### src/rtl/output_port_scheduler_pkg.sv
// Shared flit type codes, FSM state encodings and small decode helpers
// for the output port scheduler.
package output_port_scheduler_pkg;

    typedef enum logic [2:0] {
        FLIT_HEADER   = 3'd1,
        FLIT_BODY     = 3'd2,
        FLIT_TAIL     = 3'd3,
        FLIT_HEADTAIL = 3'd4
    } flit_type_e;

    // One-hot: bit0 = IDLE, bit1 = GRANT_L, bit2 = GRANT_N, bit3 = GRANT_E.
    typedef enum logic [3:0] {
        ST_IDLE    = 4'b0001,
        ST_GRANT_L = 4'b0010,
        ST_GRANT_N = 4'b0100,
        ST_GRANT_E = 4'b1000
    } sched_state_e;

    localparam logic [1:0] SEL_NONE = 2'd0;
    localparam logic [1:0] SEL_L    = 2'd1;
    localparam logic [1:0] SEL_N    = 2'd2;
    localparam logic [1:0] SEL_E    = 2'd3;

    // Per-input one-hot vectors: bit0 = L, bit1 = N, bit2 = E.
    localparam logic [2:0] PORT_L = 3'b001;

    function automatic logic is_head_flit(input logic [2:0] t);
        return (t == FLIT_HEADER) || (t == FLIT_HEADTAIL);
    endfunction

    function automatic logic is_tail_flit(input logic [2:0] t);
        return (t == FLIT_TAIL) || (t == FLIT_HEADTAIL);
    endfunction

    function automatic sched_state_e grant_state(input logic [2:0] winner);
        case (winner)
            3'b001:  return ST_GRANT_L;
            3'b010:  return ST_GRANT_N;
            3'b100:  return ST_GRANT_E;
            default: return ST_IDLE;
        endcase
    endfunction

endpackage

### src/rtl/output_port_scheduler_if.sv
// Handshake bundle between the three input queues / crossbar (master side)
// and the output port scheduler (slave side).
interface output_port_scheduler_if;
    logic [2:0] req;
    logic [2:0] Lflit_type;
    logic [2:0] Nflit_type;
    logic [2:0] Eflit_type;
    logic       credit_in;
    logic [2:0] pop;
    logic [1:0] sel;
    logic       valid_out;
    logic [3:0] state;
    logic       cred_err;

    modport master (
        output req, Lflit_type, Nflit_type, Eflit_type, credit_in,
        input  pop, sel, valid_out, state, cred_err
    );

    modport slave (
        input  req, Lflit_type, Nflit_type, Eflit_type, credit_in,
        output pop, sel, valid_out, state, cred_err
    );
endinterface

### src/rtl/output_port_scheduler_rr_pick3.sv
// Stateless three-way round-robin picker. The search starts at the input
// following last_served (L -> N -> E -> L), so last_served itself has the
// lowest priority.
module rr_pick3 (
    input  logic [2:0] eligible,
    input  logic [2:0] last_served,
    output logic [2:0] winner
);

    // Priority chain rotated by last_served; winner is one-hot or zero.
    always_comb begin
        winner = 3'b000;
        case (last_served)
            3'b100: begin
                if      (eligible[0]) winner = 3'b001;
                else if (eligible[1]) winner = 3'b010;
                else if (eligible[2]) winner = 3'b100;
            end
            3'b010: begin
                if      (eligible[2]) winner = 3'b100;
                else if (eligible[0]) winner = 3'b001;
                else if (eligible[1]) winner = 3'b010;
            end
            default: begin
                if      (eligible[1]) winner = 3'b010;
                else if (eligible[2]) winner = 3'b100;
                else if (eligible[0]) winner = 3'b001;
            end
        endcase
    end

endmodule

### src/rtl/output_port_scheduler.sv
// Output port scheduler: wormhole grant FSM over inputs L/N/E with a
// downstream credit counter. Optional grant watchdog is compiled in with
// the SCHED_WATCHDOG_EN macro (adds the timeout output port).
//
// state      | meaning
// -----------+-----------------------------------------------------------
// ST_IDLE    | no grant; arbitrate among inputs presenting a head flit
// ST_GRANT_L | packet from L owns the output until its tail is popped
// ST_GRANT_N | packet from N owns the output until its tail is popped
// ST_GRANT_E | packet from E owns the output until its tail is popped
module output_port_scheduler
    import output_port_scheduler_pkg::*;
#(
    parameter int CREDITS = 4,
    parameter int TIMEOUT = 255
) (
    input  logic clk,
    input  logic rst,
    output_port_scheduler_if.slave bus
`ifdef SCHED_WATCHDOG_EN
    ,
    output logic timeout
`endif
);

    if (CREDITS < 1 || CREDITS > 15) begin : g_credits_range
        $error("output_port_scheduler: CREDITS must be 1..15");
    end
    if (TIMEOUT < 1 || TIMEOUT > 4095) begin : g_timeout_range
        $error("output_port_scheduler: TIMEOUT must be 1..4095");
    end

    sched_state_e state_q, state_d;
    logic [3:0]   credit_cnt;
    logic [2:0]   last_served_q;
    logic         cred_err_q;

    logic [2:0] grant_vec, eligible, pick_elig, pick_last, winner;
    logic [2:0] pop, granted_type;
    logic [1:0] sel;
    logic       credits_nz, pop_any, release_grant, wd_fire;

    assign grant_vec = state_q[3:1];
    assign eligible  = bus.req & {is_head_flit(bus.Eflit_type),
                                  is_head_flit(bus.Nflit_type),
                                  is_head_flit(bus.Lflit_type)};
    // On release the granted input is masked and treated as last served,
    // so it can never be handed straight back its own grant.
    assign pick_elig = eligible & ~grant_vec;
    assign pick_last = (state_q == ST_IDLE) ? last_served_q : grant_vec;

    rr_pick3 u_rr_pick3 (
        .eligible    (pick_elig),
        .last_served (pick_last),
        .winner      (winner)
    );

    assign credits_nz    = (credit_cnt != 4'd0);
    assign pop_any       = |pop;
    assign release_grant = (pop_any && is_tail_flit(granted_type)) || wd_fire;

    // Head flit type of whichever input currently holds the grant.
    always_comb begin
        case (grant_vec)
            3'b001:  granted_type = bus.Lflit_type;
            3'b010:  granted_type = bus.Nflit_type;
            3'b100:  granted_type = bus.Eflit_type;
            default: granted_type = FLIT_BODY;
        endcase
    end

    // State register.
    always_ff @(posedge clk) begin
        if (rst) state_q <= ST_IDLE;
        else     state_q <= state_d;
    end

    // Next state: arbitrate from IDLE or on release, otherwise hold (stalls included).
    always_comb begin
        state_d = state_q;
        if (state_q == ST_IDLE || release_grant) begin
            state_d = grant_state(winner);
        end
    end

    // Outputs: pop only with data and credit; sel follows the grant even when stalled.
    always_comb begin
        pop = 3'b000;
        sel = SEL_NONE;
        if (!rst) begin
            pop = grant_vec & bus.req & {3{credits_nz}};
            case (state_q)
                ST_GRANT_L: sel = SEL_L;
                ST_GRANT_N: sel = SEL_N;
                ST_GRANT_E: sel = SEL_E;
                default:    sel = SEL_NONE;
            endcase
        end
    end

    assign bus.pop       = pop;
    assign bus.sel       = sel;
    assign bus.valid_out = pop_any;
    assign bus.state     = state_q;
    assign bus.cred_err  = cred_err_q;

    // Credit counter; an overflowing credit is dropped and flagged stickily.
    always_ff @(posedge clk) begin
        if (rst) begin
            credit_cnt <= 4'(CREDITS);
            cred_err_q <= 1'b0;
        end else if (pop_any && !bus.credit_in) begin
            credit_cnt <= credit_cnt - 4'd1;
        end else if (!pop_any && bus.credit_in) begin
            if (credit_cnt == 4'(CREDITS)) cred_err_q <= 1'b1;
            else                           credit_cnt <= credit_cnt + 4'd1;
        end
    end

    // Round-robin pointer moves only when a grant is released.
    always_ff @(posedge clk) begin
        if (rst)                last_served_q <= PORT_L;
        else if (release_grant) last_served_q <= grant_vec;
    end

`ifdef SCHED_WATCHDOG_EN
    logic [11:0] wd_cnt;

    assign wd_fire = !rst && (state_q != ST_IDLE) && !pop_any && (wd_cnt == 12'(TIMEOUT));
    assign timeout = wd_fire;

    // Idle-grant cycle counter; any pop or state change restarts it.
    always_ff @(posedge clk) begin
        if (rst || state_q == ST_IDLE || pop_any || state_d != state_q) wd_cnt <= 12'd0;
        else                                                             wd_cnt <= wd_cnt + 12'd1;
    end
`else
    assign wd_fire = 1'b0;
`endif

endmodule

### src/flat_wrapper.sv
// flat-port wrapper written by rule: the top's interface ports become plain ports
module output_port_scheduler_flat import output_port_scheduler_pkg::*;
#(
    parameter int CREDITS = 4,
    parameter int TIMEOUT = 255
)
  (clk, rst, bus_req, bus_Lflit_type, bus_Nflit_type, bus_Eflit_type, bus_credit_in, bus_pop, bus_sel, bus_valid_out, bus_state, bus_cred_err);
  output_port_scheduler_if bus_i ();
  input  logic clk;
  input  logic rst;
  input wire logic [$bits(bus_i.req)-1:0] bus_req;
  input wire logic [$bits(bus_i.Lflit_type)-1:0] bus_Lflit_type;
  input wire logic [$bits(bus_i.Nflit_type)-1:0] bus_Nflit_type;
  input wire logic [$bits(bus_i.Eflit_type)-1:0] bus_Eflit_type;
  input wire logic [$bits(bus_i.credit_in)-1:0] bus_credit_in;
  output wire logic [$bits(bus_i.pop)-1:0] bus_pop;
  output wire logic [$bits(bus_i.sel)-1:0] bus_sel;
  output wire logic [$bits(bus_i.valid_out)-1:0] bus_valid_out;
  output wire logic [$bits(bus_i.state)-1:0] bus_state;
  output wire logic [$bits(bus_i.cred_err)-1:0] bus_cred_err;
  assign bus_i.req = bus_req;
  assign bus_i.Lflit_type = bus_Lflit_type;
  assign bus_i.Nflit_type = bus_Nflit_type;
  assign bus_i.Eflit_type = bus_Eflit_type;
  assign bus_i.credit_in = bus_credit_in;
  assign bus_pop = bus_i.pop;
  assign bus_sel = bus_i.sel;
  assign bus_valid_out = bus_i.valid_out;
  assign bus_state = bus_i.state;
  assign bus_cred_err = bus_i.cred_err;
  output_port_scheduler #(.CREDITS(CREDITS), .TIMEOUT(TIMEOUT)) u_core (.clk(clk), .rst(rst), .bus(bus_i));
endmodule
### config.mk
export PLATFORM = ihp-sg13g2
export DESIGN_NAME = output_port_scheduler_flat
export DESIGN_NICKNAME = d
export VERILOG_FILES = /design/src/rtl/output_port_scheduler_pkg.sv /design/src/rtl/output_port_scheduler_if.sv /design/src/rtl/output_port_scheduler_rr_pick3.sv /design/src/rtl/output_port_scheduler.sv /design/src/flat_wrapper.sv
export SDC_FILE = /design/constraint.sdc
export NUM_CORES = 1
export LEC_CHECK = 0
export BUFFER_PORTS_ARGS = -buffer_cell sg13g2_buf_2
export CAP_MARGIN = 25
export CORE_MARGIN = 24
export CORE_UTILIZATION = 40
export CTS_BUF_LIST = sg13g2_buf_8
export DETAILED_ROUTE_END_ITERATION = 12
export PLACE_DENSITY_LB_ADDON = 0.25
export SLEW_MARGIN = 25
export SYNTH_ARGS = -nofsm -noshare
export SYNTH_HDL_FRONTEND = slang
export SYNTH_SLANG_ARGS = --single-unit
### constraint.sdc
create_clock -name clk -period 1.6 [get_ports clk]
set_clock_uncertainty 0.2 [all_clocks]
set_input_delay 0.08 -clock clk [delete_from_list [all_inputs] [get_ports clk]]
set_output_delay 0.08 -clock clk [all_outputs]
set_load 0.02 [all_outputs]
### Word level (Yosys, flattened, before mapping)

Cells that the tools add are included.

| storage, ports and cells | value |
|---|---|
| flip-flop bits (word level) | 12 |
| input bits | 15 |
| output and inout port bits | 11 |
| logic and storage cells | 68 |

| cells by class | value |
|---|---|
| add/subtract/negate cells | 2 |
| eq/ne operators | 22 |
| muxes and demuxes | 19 |
| bitwise operators | 6 |
| reduce and logical (&&, ||, !) cells | 15 |

Operators with widths:

| cell | number |
|---|---|
| $mux 3 | 8 |
| $eq 3x3->1 const B | 7 |
| $eq 3x1->1 const B | 5 |
| $and 3x3->3 | 4 |
| $eq 3x2->1 const B | 4 |
| $mux 4 | 3 |
| $pmux 4 s3 | 1 |
| $pmux 3 s3 | 1 |
| $eq 4x3->1 const B | 2 |
| $mux 2 | 3 |
| $pmux 2 s3 | 1 |
| $pmux 3 s2 | 1 |
| $logic_or 1x1->1 | 5 |
| $add 4x1->4 const B | 1 |
| $eq 4x1->1 const B | 1 |
| $eq 4x2->1 const B | 1 |
| $eq 4x4->1 const B | 1 |
| $reduce_bool 4->1 | 1 |
| $sub 4x1->4 const B | 1 |
| $logic_and 1x1->1 | 3 |
| $not 3->3 | 1 |
| $reduce_and 3->1 | 1 |
| $reduce_or 3->1 | 1 |
| $logic_not 1->1 | 2 |
| other kinds (5) | 5 |

### Longest topological paths before layout

Gate-level depths: netlist (run 1).

| logic depth | value |
|---|---|
| depth after elaboration | 10 |
| mapped depth | 9 |
| gate-level depth less buffers | 6 |

### By module

A second synthesis (run 1) with hierarchy kept.

| unflattened totals | value |
|---|---|
| cell total of the unflattened synthesis | 145 |
| area total of the unflattened synthesis | 1,939.4 um2 |

By module, submodules not included:

| module | times used | cells each | area an instance (um2) |
|---|---|---|---|
| output_port_scheduler | 1 | 131 | 1,805.1 |
| rr_pick3 | 1 | 14 | 134.3 |

### Worst setup path after synthesis (run 1)

OpenSTA, ideal clock, no wires.

| path | value |
|---|---|
| path kind | flip-flop to flip-flop |
| from | register u_core.state_q[1] (netlist: u_core.bus.state[1]) |
| to | register u_core.state_q[0] (netlist: u_core.bus.state[0]) |
| setup time | 121 ps |
| arrival time | 1,471 ps |
| data required time | 1,279 ps |
| path slack | -192 ps |
| cell stages (with the launch flop) | 9 |
| path through | dfrbpq_1 > buf_16 > a22oi_1 > a221oi_1 > and3_1 > a221oi_1 > buf_2 > and2_1 > or3_1 |

RTL lines:

| what | RTL line | text |
|---|---|---|
| start: declaration | output_port_scheduler.sv:33 | `sched_state_e state_q, state_d;` |
| start signal: assignment | output_port_scheduler.sv:75 | `else state_q <= state_d;` |
| $and 3x3->3 (2 in a row) | output_port_scheduler.sv:91 | `pop = grant_vec & bus.req & {3{credits_nz}};` |
| $mux 3 | output_port_scheduler.sv:90 | `if (!rst) begin` |
| $reduce_or 3->1 | output_port_scheduler.sv:59 | `assign pop_any = \|pop;` |
| named net bus_valid_out | flat_wrapper.sv:18 | `output wire logic [$bits(bus_i.valid_out)-1:0] bus_valid_out;` |
| $logic_and 1x1->1 | output_port_scheduler.sv:60 | `assign release_grant = (pop_any && is_tail_flit(granted_type)) \|\| wd_fire;` |
| $logic_or 1x1->1 | output_port_scheduler.sv:81 | `if (state_q == ST_IDLE \|\| release_grant) begin` |

The timed path passes the listed nets, and every way through them passes these cells.
A chain may end at the register's enable or synchronous reset.

### Final worst setup path (run 1)

| path | value |
|---|---|
| from | register u_core.state_q[3] (netlist: u_core.bus.state[3]) |
| to | register u_core.state_q[0] (netlist: u_core.bus.state[0]) |

| between the ends | value |
|---|---|
| longest elaborated chain between the ends | 8 |

RTL lines:

| what | RTL line | text |
|---|---|---|
| $not 3->3 | output_port_scheduler.sv:49 | `assign pick_elig = eligible & ~grant_vec;` |
| $and 3x3->3 | output_port_scheduler.sv:49 |  |
| $mux 3 | output_port_scheduler_rr_pick3.sv:17 | `else if (eligible[2]) winner = 3'b100;` |
| $mux 3 | output_port_scheduler_rr_pick3.sv:16 | `else if (eligible[1]) winner = 3'b010;` |
| $mux 3 | output_port_scheduler_rr_pick3.sv:15 | `if (eligible[0]) winner = 3'b001;` |
| $pmux 3 s2 | output_port_scheduler_rr_pick3.sv:13 | `case (last_served)` |
| $eq 3x3->1, or another cell as far along | output_port_scheduler_pkg.sv:37 | `case (winner)` |
| $pmux 4 s3 | output_port_scheduler_pkg.sv:37 |  |

Parallel ways exist; a longest one is shown, timed or not.

==> results of run 1 <==
==> path summary, 6_finish.rpt <==
kind                                     startpoint                  end  slack (ns)  cells after the start
worst max-delay path            u_core.bus.state[3]  u_core.bus.state[0]        0.03                      7
worst min-delay path                  bus_credit_in  u_core.bus.cred_err        0.06                      5
worst max register to register  u_core.bus.state[3]  u_core.bus.state[0]        0.03                      7
worst min register to register  u_core.bus.cred_err  u_core.bus.cred_err        0.09                      2
==> flip-flops by register name, summed over array words and instances (netlist names) <==
name,flops
u_core.credit_cnt,4
u_core.bus.cred_err,1
u_core.last_served_q,3
u_core.bus.state,4
==> layer usage <==
layer,vias up,track usage
Metal1,554,-
Metal2,477,0.103
Metal3,38,0.0608
Metal4,0,0
Metal5,-,0
==> through the flow <==
stage | area [um2] | utilization | TNS, ns
detailed placement | 2110 | 0.488 | 0
CTS | 2200 | 0.509 | 0
global placement | 2110 | 0.488 | 0
floorplan | 1910 | - | -0.488
finish | 2270 | 0.525 | 0
global route | 2270 | 0.525 | -0.101
==> cell families after synthesis <==
kind of cell	share of synthesized area
xor gates and xnor gates	0.0636
buffers and inverters	0.0914
AOI/OAI and AO/OA	0.141
muxes	0.0397
other	0.00397
DFF	0.322
and+or+nand+nor	0.339
==> what timing repair did <==
action / 4_1_cts / 5_1_grt
endpoints found under the hold margin: 1 / 0
setup buffers: 0 / 7
hold buffers: 1 / 0
setup endpoints to repair: 0 / 8
resized for setup: 0 / 6
==> cell type report <==
type | instances | share of cell area
timing repair buffer | 48 | 0.181
tie | 12 | 0.0384
clock inverter | 1 | 0.00240
multi-input combinational | 102 | 0.474
clock buffer | 3 | 0.0312
sequential | 12 | 0.261
inverter | 5 | 0.0120
==> placed cells by master (no fill, tap or decap), drive strengths merged <==
master,instances
and3,2
a21o,3
a22oi,7
a21oi,5
nor4,3
xor2,4
tiehi,12
or2,3
nand2,8
nor2,16
o21ai,6
dfrbpq,12
nor2b,7
mux2,4
or3,1
a221oi,3
or4,2
xnor2,4
and2,7
and4,1
nand2b,4
nand3b,7
nor3,3
inv,6
nand3,2
buf,50
dlygate4sd3,1
==> power by group through the flow <==
stage | registers [mW] | logic, mW | clock network (mW)
6_report | 0.461 | 0.253 | 0.213
5_1_grt | 0.464 | 0.279 | 0.232
4_1_cts | 0.460 | 0.238 | 0.220
3_5_place_dp | 0.464 | 0.235 | 0
3_3_place_gp | 0.464 | 0.232 | 0
2_1_floorplan | 0.473 | 0.163 | 0
==> worst max-delay path: stages (launching register included) <==
cell,delay [ns]
dfrbpq_2,0.22
inv_1,0.05
or4_2,0.26
and4_2,0.12
a221oi_1,0.24
buf_1,0.14
nor3_1,0.05
or3_1,0.16
==> impl_metrics.ini, run 1 <==
[power]
seqPwrFrac = 0.497
vdd_drop_max_mv = 3.02
leakage_nw = 138
p_total_mw = 0.927
p_sw_frac = 0.245
power.internal_mw = 0.699
p_comb_frac = 0.273
power.density_nw_per_um2 = 409
clock_power_share = 0.230
p_switching_mw = 0.228

[logic_synthesis]
synthesis.area_um2 = 1830
yosysMostFrequentCell = nor2_1
synth_cell_types = 31
synthTopCellsByArea = dfrbpq_1 32%, nor2_1 6.4%, nand3b_1 4.9%, a22oi_1 4.2%, mux2_1 4.0%
syn_avg_cell_area_um2 = 14.4
synth-seq-cells = 12
synth_top_area_share = 0.322
ys_seq_area_frac = 0.322
yosys_most_used_dff = dfrbpq_1
synthCells = 127
synth_largest_area_cell = dfrbpq_1
yosysWarnings = 1
synthTopCellsByCount = 16 x nor2_1, 12 x dfrbpq_1, 8 x nand2_1

[die]
tapCellCount = 0
ioPinCount = 26
die_area_um2 = 13400
die_x_um = 116
core_um2 = 4320
fp.dieH_um = 116
rows = 17
initial_core_util = 0.423

[global_routing]
grt_use_total = 0.0398
grt_remaining_overflow = 0
grt_pass1_vias = 993
grt_pass1_wl_um = 5990
antenna_found_initial = 0
grt_max_degree = 9

[sta]
fin_crit_sh = 0.980
period_needed_ns = 1.57
max_slew_margin = 0.845
hold_slack_ns = 0.0644
drv_fanout = 0
hold_viol_final = 0
worst_slew_pin_slew_ns = 0.388
setup-violations-final = 0
fmax_mhz = 638
fin_ws_ns = 0.0325
report.final.slew_viol_count = 0

[worst_setup_path]
worstSetupStartpointType = register
cp-end-kind = register
cp_max_fo = 7
worstPathArrival_ns = 1.37
worstPathRequired_ns = 1.41
critPathKind = register to register

[clocking]
clkLatencyLatePin_ns = 0.13
clockBufferDepth = 2
cts_tree = built
cts_sinks = 12
clk_pin_slew_ns = 0.03
cts-root-buf = buf_8
numCtsBuffers = 3
cts.htree.levels = 1

[status]
status = complete, no violations

[cells_and_area]
area_growth_pct = 24.1
fillers = 264
final_cells = 183
ff_latch_area_um2 = 591
nets = 199
multiInputGateArea_um2 = 1080
drive_above_1_share = 0.219
antenna_cells = 0

[detailed_routing]
via_per_inst = 5.84
drt_iter0_drc = 92
first_pass_iters = 4
routed_wl_um = 4040
drt-wirelength-per-cell_um = 22.1
top_layer = Metal4
drtAntennaViolNets = 0
via_count = 1069
wl_metal4_um = 175
route.metal3.wl_um = 1740
drc_errors = 0
metal2_length_um = 2120

[flow_run]
max_cap_violations = 0

[worst_hold_path]
hold_class = input pin to register

[placement]
place.detailed.hpwl_um = 3300
port_buffers = 25
place_ws_ns = 0.0406
gp_congestion = 0.508
dp_cells = 171
(Power assumes the default switching activity.)
==> inputs of run 2 (changes only) <==
==> constraint.sdc (replaced) <==
create_clock -name clk -period 1.8 [get_ports clk]
set_clock_uncertainty 0.2 [all_clocks]
set_input_delay 0.36 -clock clk [delete_from_list [all_inputs] [get_ports clk]]
set_output_delay 0.36 -clock clk [all_outputs]
set_load 0.02 [all_outputs]
==> run 2 against run 1 <==
Effect of this change: total power down 14%; via count down 11%; combinational power down 24%; register-to-register slack better by 0.12 ns; final cell count down 7.7%; critical path depth up 1; clock power down 9.4%; global-route usage up 0.052 points; sequential power down 9.8%; design area down 5.7%; maximum frequency down 4.9%; critical path type unchanged; largest power group unchanged; highest routed layer unchanged.
==> impl_metrics.ini, run 2 (synthesis results as in run 1) <==
[status]
status = complete, no violations

[cells_and_area]
fillers = 271
final_cell_mix = 26 x buf_2, 16 x nor2_1, 12 x dfrbpq_1, 12 x tiehi, 9 x buf_1
antenna_cells = 0
final_cells = 169
mostFrequentLayoutCell = buf_2
nets = 186
drive_above_1_share = 0.189
area_growth_pct = 17.1

[power]
leakage_nw = 144
vdd_drop_max_mv = 2.44
power.density_nw_per_um2 = 375

[sta]
max_slew_margin = 0.853
worst_slew_pin_slew_ns = 0.367
setup_tns_ns = 0
period_needed_ns = 1.65
drv_fanout = 0
fmax_mhz = 607
fin_ws_ns = 0.152
grt_setup_unrepaired = false
fin_crit_sh = 0.915
setup-violations-final = 0
hold_viol_final = 0
report.final.slew_viol_count = 0
hold_slack_ns = 0.0905

[clocking]
cts-root-buf = buf_8
clk_pin_slew_ns = 0.03
cts_tree = built
cts_hold_buf = 0
cts_setup_buffers = 0
cts_sinks = 12
clockBufferDepth = 2
cts.htree.levels = 1
clkLatencyLatePin_ns = 0.13
post_cts_resized = 0
numCtsBuffers = 3

[placement]
dp_cells = 166
place.detailed.hpwl_um = 3370
gp_congestion = 0.477
place_ws_ns = 0.151
port_buffers = 25

[worst_hold_path]
min_from = u_core.bus.cred_err
hold_class = register to register
holdPathStages = 2
min_to = u_core.bus.cred_err

[worst_setup_path]
cp_max_fo = 8
reg2reg_to = u_core.bus.state[0]
critPathMaxStageDelay_ns = 0.28
worstPathArrival_ns = 1.46
setup.worst_path.start = u_core.bus.state[1]
slowest_stage = dfrbpq_1
critPathKind = register to register
r2r_cells = 8
worstPathRequired_ns = 1.61
worstSetupStartpointType = register
crit_chain = buf_1, nor2_1, a22oi_1, a22oi_1, a221oi_1, buf_1, nor3_1, or3_1
reg2reg_slack_ns = 0.15
r2r-start = u_core.bus.state[1]
cp-end-kind = register

[die]
core_um2 = 4320
ioPinCount = 26
initial_core_util = 0.423
tapCellCount = 0
fp.dieH_um = 116
rows = 17
die_area_um2 = 13400
die_x_um = 116

[global_routing]
grt_pass1_wl_um = 6190
grt_pass1_vias = 967
antenna_found_initial = 0
grt_use_total = 0.0404
grt_remaining_overflow = 0
grt_max_degree = 9

[detailed_routing]
via_per_inst = 5.63
wl_metal4_um = 64
drt_iter0_drc = 56
drtAntennaViolNets = 0
via_count = 952
drc_errors = 0
drt-wirelength-per-cell_um = 23.2
route.metal3.wl_um = 1520
routed_wl_um = 3920
metal2_length_um = 2330
first_pass_iters = 4

[flow_run]
max_cap_violations = 0
## run 2: cell count changes in the layout (fill, tap and decap cells not counted), sizes merged
| cell | previous run | this run |
|---|---|---|
| buf | 50 | 38 |
| dlygate4sd3 | 1 | 0 |
| inv | 6 | 5 |
## run 2: report_power, final
group | switching [mW] | internal [mW]
registers | 0.0247 | 0.391
clock network | 0.0697 | 0.123
logic | 0.103 | 0.0897
total | 0.197 | 0.604
## run 2: area by class of cell
type	count	area [um2]	area share
tie	12	87.1	0.0407
clock buffer	3	70.8	0.0331
inverter	5	27.2	0.0127
sequential	12	588	0.275
timing repair buffer	35	301	0.141
multi-input combinational	102	1070	0.498
## run 2: stage by stage
stage / power (mW) / util / instance area [um2]
2_1_floorplan: 0.564 / - / 1910
3_3_place_gp: 0.610 / 0.479 / 2070
3_5_place_dp: 0.613 / 0.479 / 2070
4_1_cts: 0.807 / 0.495 / 2140
5_1_grt: 0.845 / 0.495 / 2140
6_report: 0.802 / 0.495 / 2140
## run 2: how the worst max path moves through the flow
stage	endpoint	slack, ns
finish	u_core.bus.state[0]	0.15
global route	u_core.bus.state[0]	0.05
CTS	u_core.bus.state[0]	0.16
detailed placement	u_core.bus.state[0]	0.15
global placement	u_core.bus.state[0]	0.16
floorplan	u_core.bus.state[0]	0.008
## run 2: worst max-delay path, delay by kind of cell (launching register included)
kind / cells / cell delay, ns
compound gates: 3 / 0.43
simple gates: 3 / 0.29
flops: 1 / 0.28
buf+inv: 2 / 0.33
## run 2: layer usage
layer,global-route usage,part of all wire,vias to the layer above
Metal1,-,-,525
Metal5,0,0,-
Metal4,0,0.016,0
Metal3,0.0590,0.39,16
Metal2,0.108,0.59,411
==> inputs of run 3 (changes only) <==
--- a/config.mk
+++ b/config.mk
@@ -11,8 +11,9 @@
 export CORE_UTILIZATION = 40
 export CTS_BUF_LIST = sg13g2_buf_8
 export DETAILED_ROUTE_END_ITERATION = 12
+export GPL_TIMING_DRIVEN = 0
 export PLACE_DENSITY_LB_ADDON = 0.25
-export SLEW_MARGIN = 25
+export SLEW_MARGIN = 10
 export SYNTH_ARGS = -nofsm -noshare
 export SYNTH_HDL_FRONTEND = slang
 export SYNTH_SLANG_ARGS = --single-unit
==> run 3 against run 2 <==
Effect of this change: flip-flop and latch count unchanged; sequential share of layout area fell by 1.7 points; final cell count up 3.6%; total power up 2.3%; design area increased by 6.5%; worst setup slack worse by 0.065 ns; sequential power is essentially flat; register-to-register slack got worse by 0.07 ns; largest power group unchanged.
==> impl_metrics.ini, run 3 (synthesis results as in run 1) <==
[status]
status = complete, no violations

[global_routing]
grt_max_degree = 9
grt_remaining_overflow = 0
grt_pass1_vias = 1042
grt_use_metal4 = 0.00102
grt_pass1_wl_um = 6350
metal3_usage = 0.0616
antenna_found_initial = 0
top_usage_layer = Metal2
grt_use_total = 0.0408
grt_use_metal2 = 0.106

[power]
p_switching_mw = 0.201
p_sw_frac = 0.245
p_comb_frac = 0.263
seqPwrFrac = 0.503
p_total_mw = 0.820
power.density_nw_per_um2 = 360
power.internal_mw = 0.619
leakage_nw = 137
clock_power_share = 0.234
vdd_drop_max_mv = 2.02

[worst_setup_path]
slowest_stage = nor4_1
setup.worst_path.start = rst
cp_max_fo = 8
worstPathRequired_ns = 1.24
crit_chain = buf_8, buf_1, buf_1, buf_2, nor4_1, buf_2
reg2reg_slack_ns = 0.09
r2r-start = u_core.bus.state[3]
worstSetupPathDepth = 6
critPathMaxStageDelay_ns = 0.17
r2r_cells = 9
critPathKind = input pin to output port
worstSetupStartpointType = input pin
worstPathArrival_ns = 1.15
cp-end-kind = output port
endpoint = bus_sel[0]
crit_family = buffers and inverters
reg2reg_to = u_core.bus.state[0]
critPathBufInv = 5

[clocking]
cts.htree.levels = 1
cts_tree = built
clockBufferDepth = 2
cts_hold_buf = 0
cts-root-buf = buf_8
clk_pin_slew_ns = 0.03
cts_sinks = 12
clkLatencyLatePin_ns = 0.13
numCtsBuffers = 3

[sta]
setup-violations-final = 0
grt_setup_unrepaired = true
drv_fanout = 0
report.final.slew_viol_count = 0
fmax_mhz = 584
period_needed_ns = 1.71
worst_slew_pin_slew_ns = 0.361
fin_crit_sh = 0.952
hold_viol_final = 0
max_slew_margin = 0.856

[detailed_routing]
drc_errors = 0
first_pass_iters = 4
drt_iter0_drc = 54
drt-wirelength-per-cell_um = 22.5
drtAntennaViolNets = 0
via_per_inst = 5.81
via_count = 1017
routed_wl_um = 3930

[worst_hold_path]
hold_class = register to register
holdPathStages = 2

[placement]
port_buffers = 24
dp_cells = 168
place.detailed.hpwl_um = 3280
gp_congestion = 0.476

[die]
core_um2 = 4320
fp.dieH_um = 116
rows = 17
die_x_um = 116
initial_core_util = 0.423
tapCellCount = 0
die_area_um2 = 13400
ioPinCount = 26

[cells_and_area]
final_cell_mix = 31 x buf_2, 16 x nor2_1, 12 x dfrbpq_1, 12 x tiehi, 8 x nand2_1
fillers = 267
nets = 192
drive_above_1_share = 0.234
mostFrequentLayoutCell = buf_2
area_growth_pct = 24.7
final_cells = 175
antenna_cells = 0

[flow_run]
max_cap_violations = 0
## run 3: layer usage
metal	up-vias	wire, um	share of wire
Metal4	0	120	0.031
Metal5	-	0	0
Metal2	451	2230	0.57
Metal3	32	1580	0.40
Metal1	534	-	-
## run 3: worst min path at each step
stage	to	start	slack (ns)
2_1_floorplan	u_core.last_served_q[2]	u_core.last_served_q[2]	0.09
3_3_place_gp	u_core.bus.cred_err	u_core.bus.cred_err	0.08
3_5_place_dp	u_core.bus.cred_err	u_core.bus.cred_err	0.08
4_1_cts	u_core.bus.cred_err	u_core.bus.cred_err	0.09
5_1_grt	u_core.bus.cred_err	u_core.bus.cred_err	0.10
6_report	u_core.bus.cred_err	u_core.bus.cred_err	0.08
## run 3: repair_timing
item,in CTS,in global routing
pin swaps,1,0
resized for setup,2,2
setup buffers,3,1
endpoints found under the setup margin,8,8
## run 3: power groups by stage
stage / sequential, mW / combinational [mW] / clock (mW)
4_1_cts: 0.413 / 0.215 / 0.195
5_1_grt: 0.416 / 0.237 / 0.204
2_1_floorplan: 0.419 / 0.145 / 0
3_3_place_gp: 0.415 / 0.204 / 0
6_report: 0.413 / 0.215 / 0.192
3_5_place_dp: 0.416 / 0.211 / 0
## run 3: metrics by stage
step | hold WS (ns) | area, um2 | setup TNS (ns) | util | setup slack, ns
after floorplan | 0.0866 | 1910 | 0 | - | 0.00796
after global placement | 0.0762 | 2120 | -0.00718 | 0.492 | -0.00718
after detailed placement | 0.0780 | 2170 | -0.429 | 0.502 | -0.103
after global routing | 0.101 | 2280 | -0.00894 | 0.528 | -0.00742
after CTS | 0.0858 | 2270 | 0 | 0.525 | 0.0179
final | 0.0834 | 2280 | 0 | 0.528 | 0.0872
## run 3: final cells by class
| cell class | instances | area (um2) | share of cell area |
|---|---|---|---|
| repair buffers | 34 | 301 | 0.132 |
| plain buffers | 7 | 140 | 0.0613 |
| clock buffers | 3 | 70.8 | 0.0311 |
| flip-flops and latches | 12 | 588 | 0.258 |
| tie cells | 12 | 87.1 | 0.0382 |
| multi-input cells | 102 | 1070 | 0.467 |
| inverters | 5 | 27.2 | 0.0119 |
## run 3: worst reg2reg max path, delay by kind of cell (launching register included)
family,cells,stage delay [ns]
simple gates,4,0.53
buf+inv,3,0.34
compound gates,2,0.31
flops,1,0.21
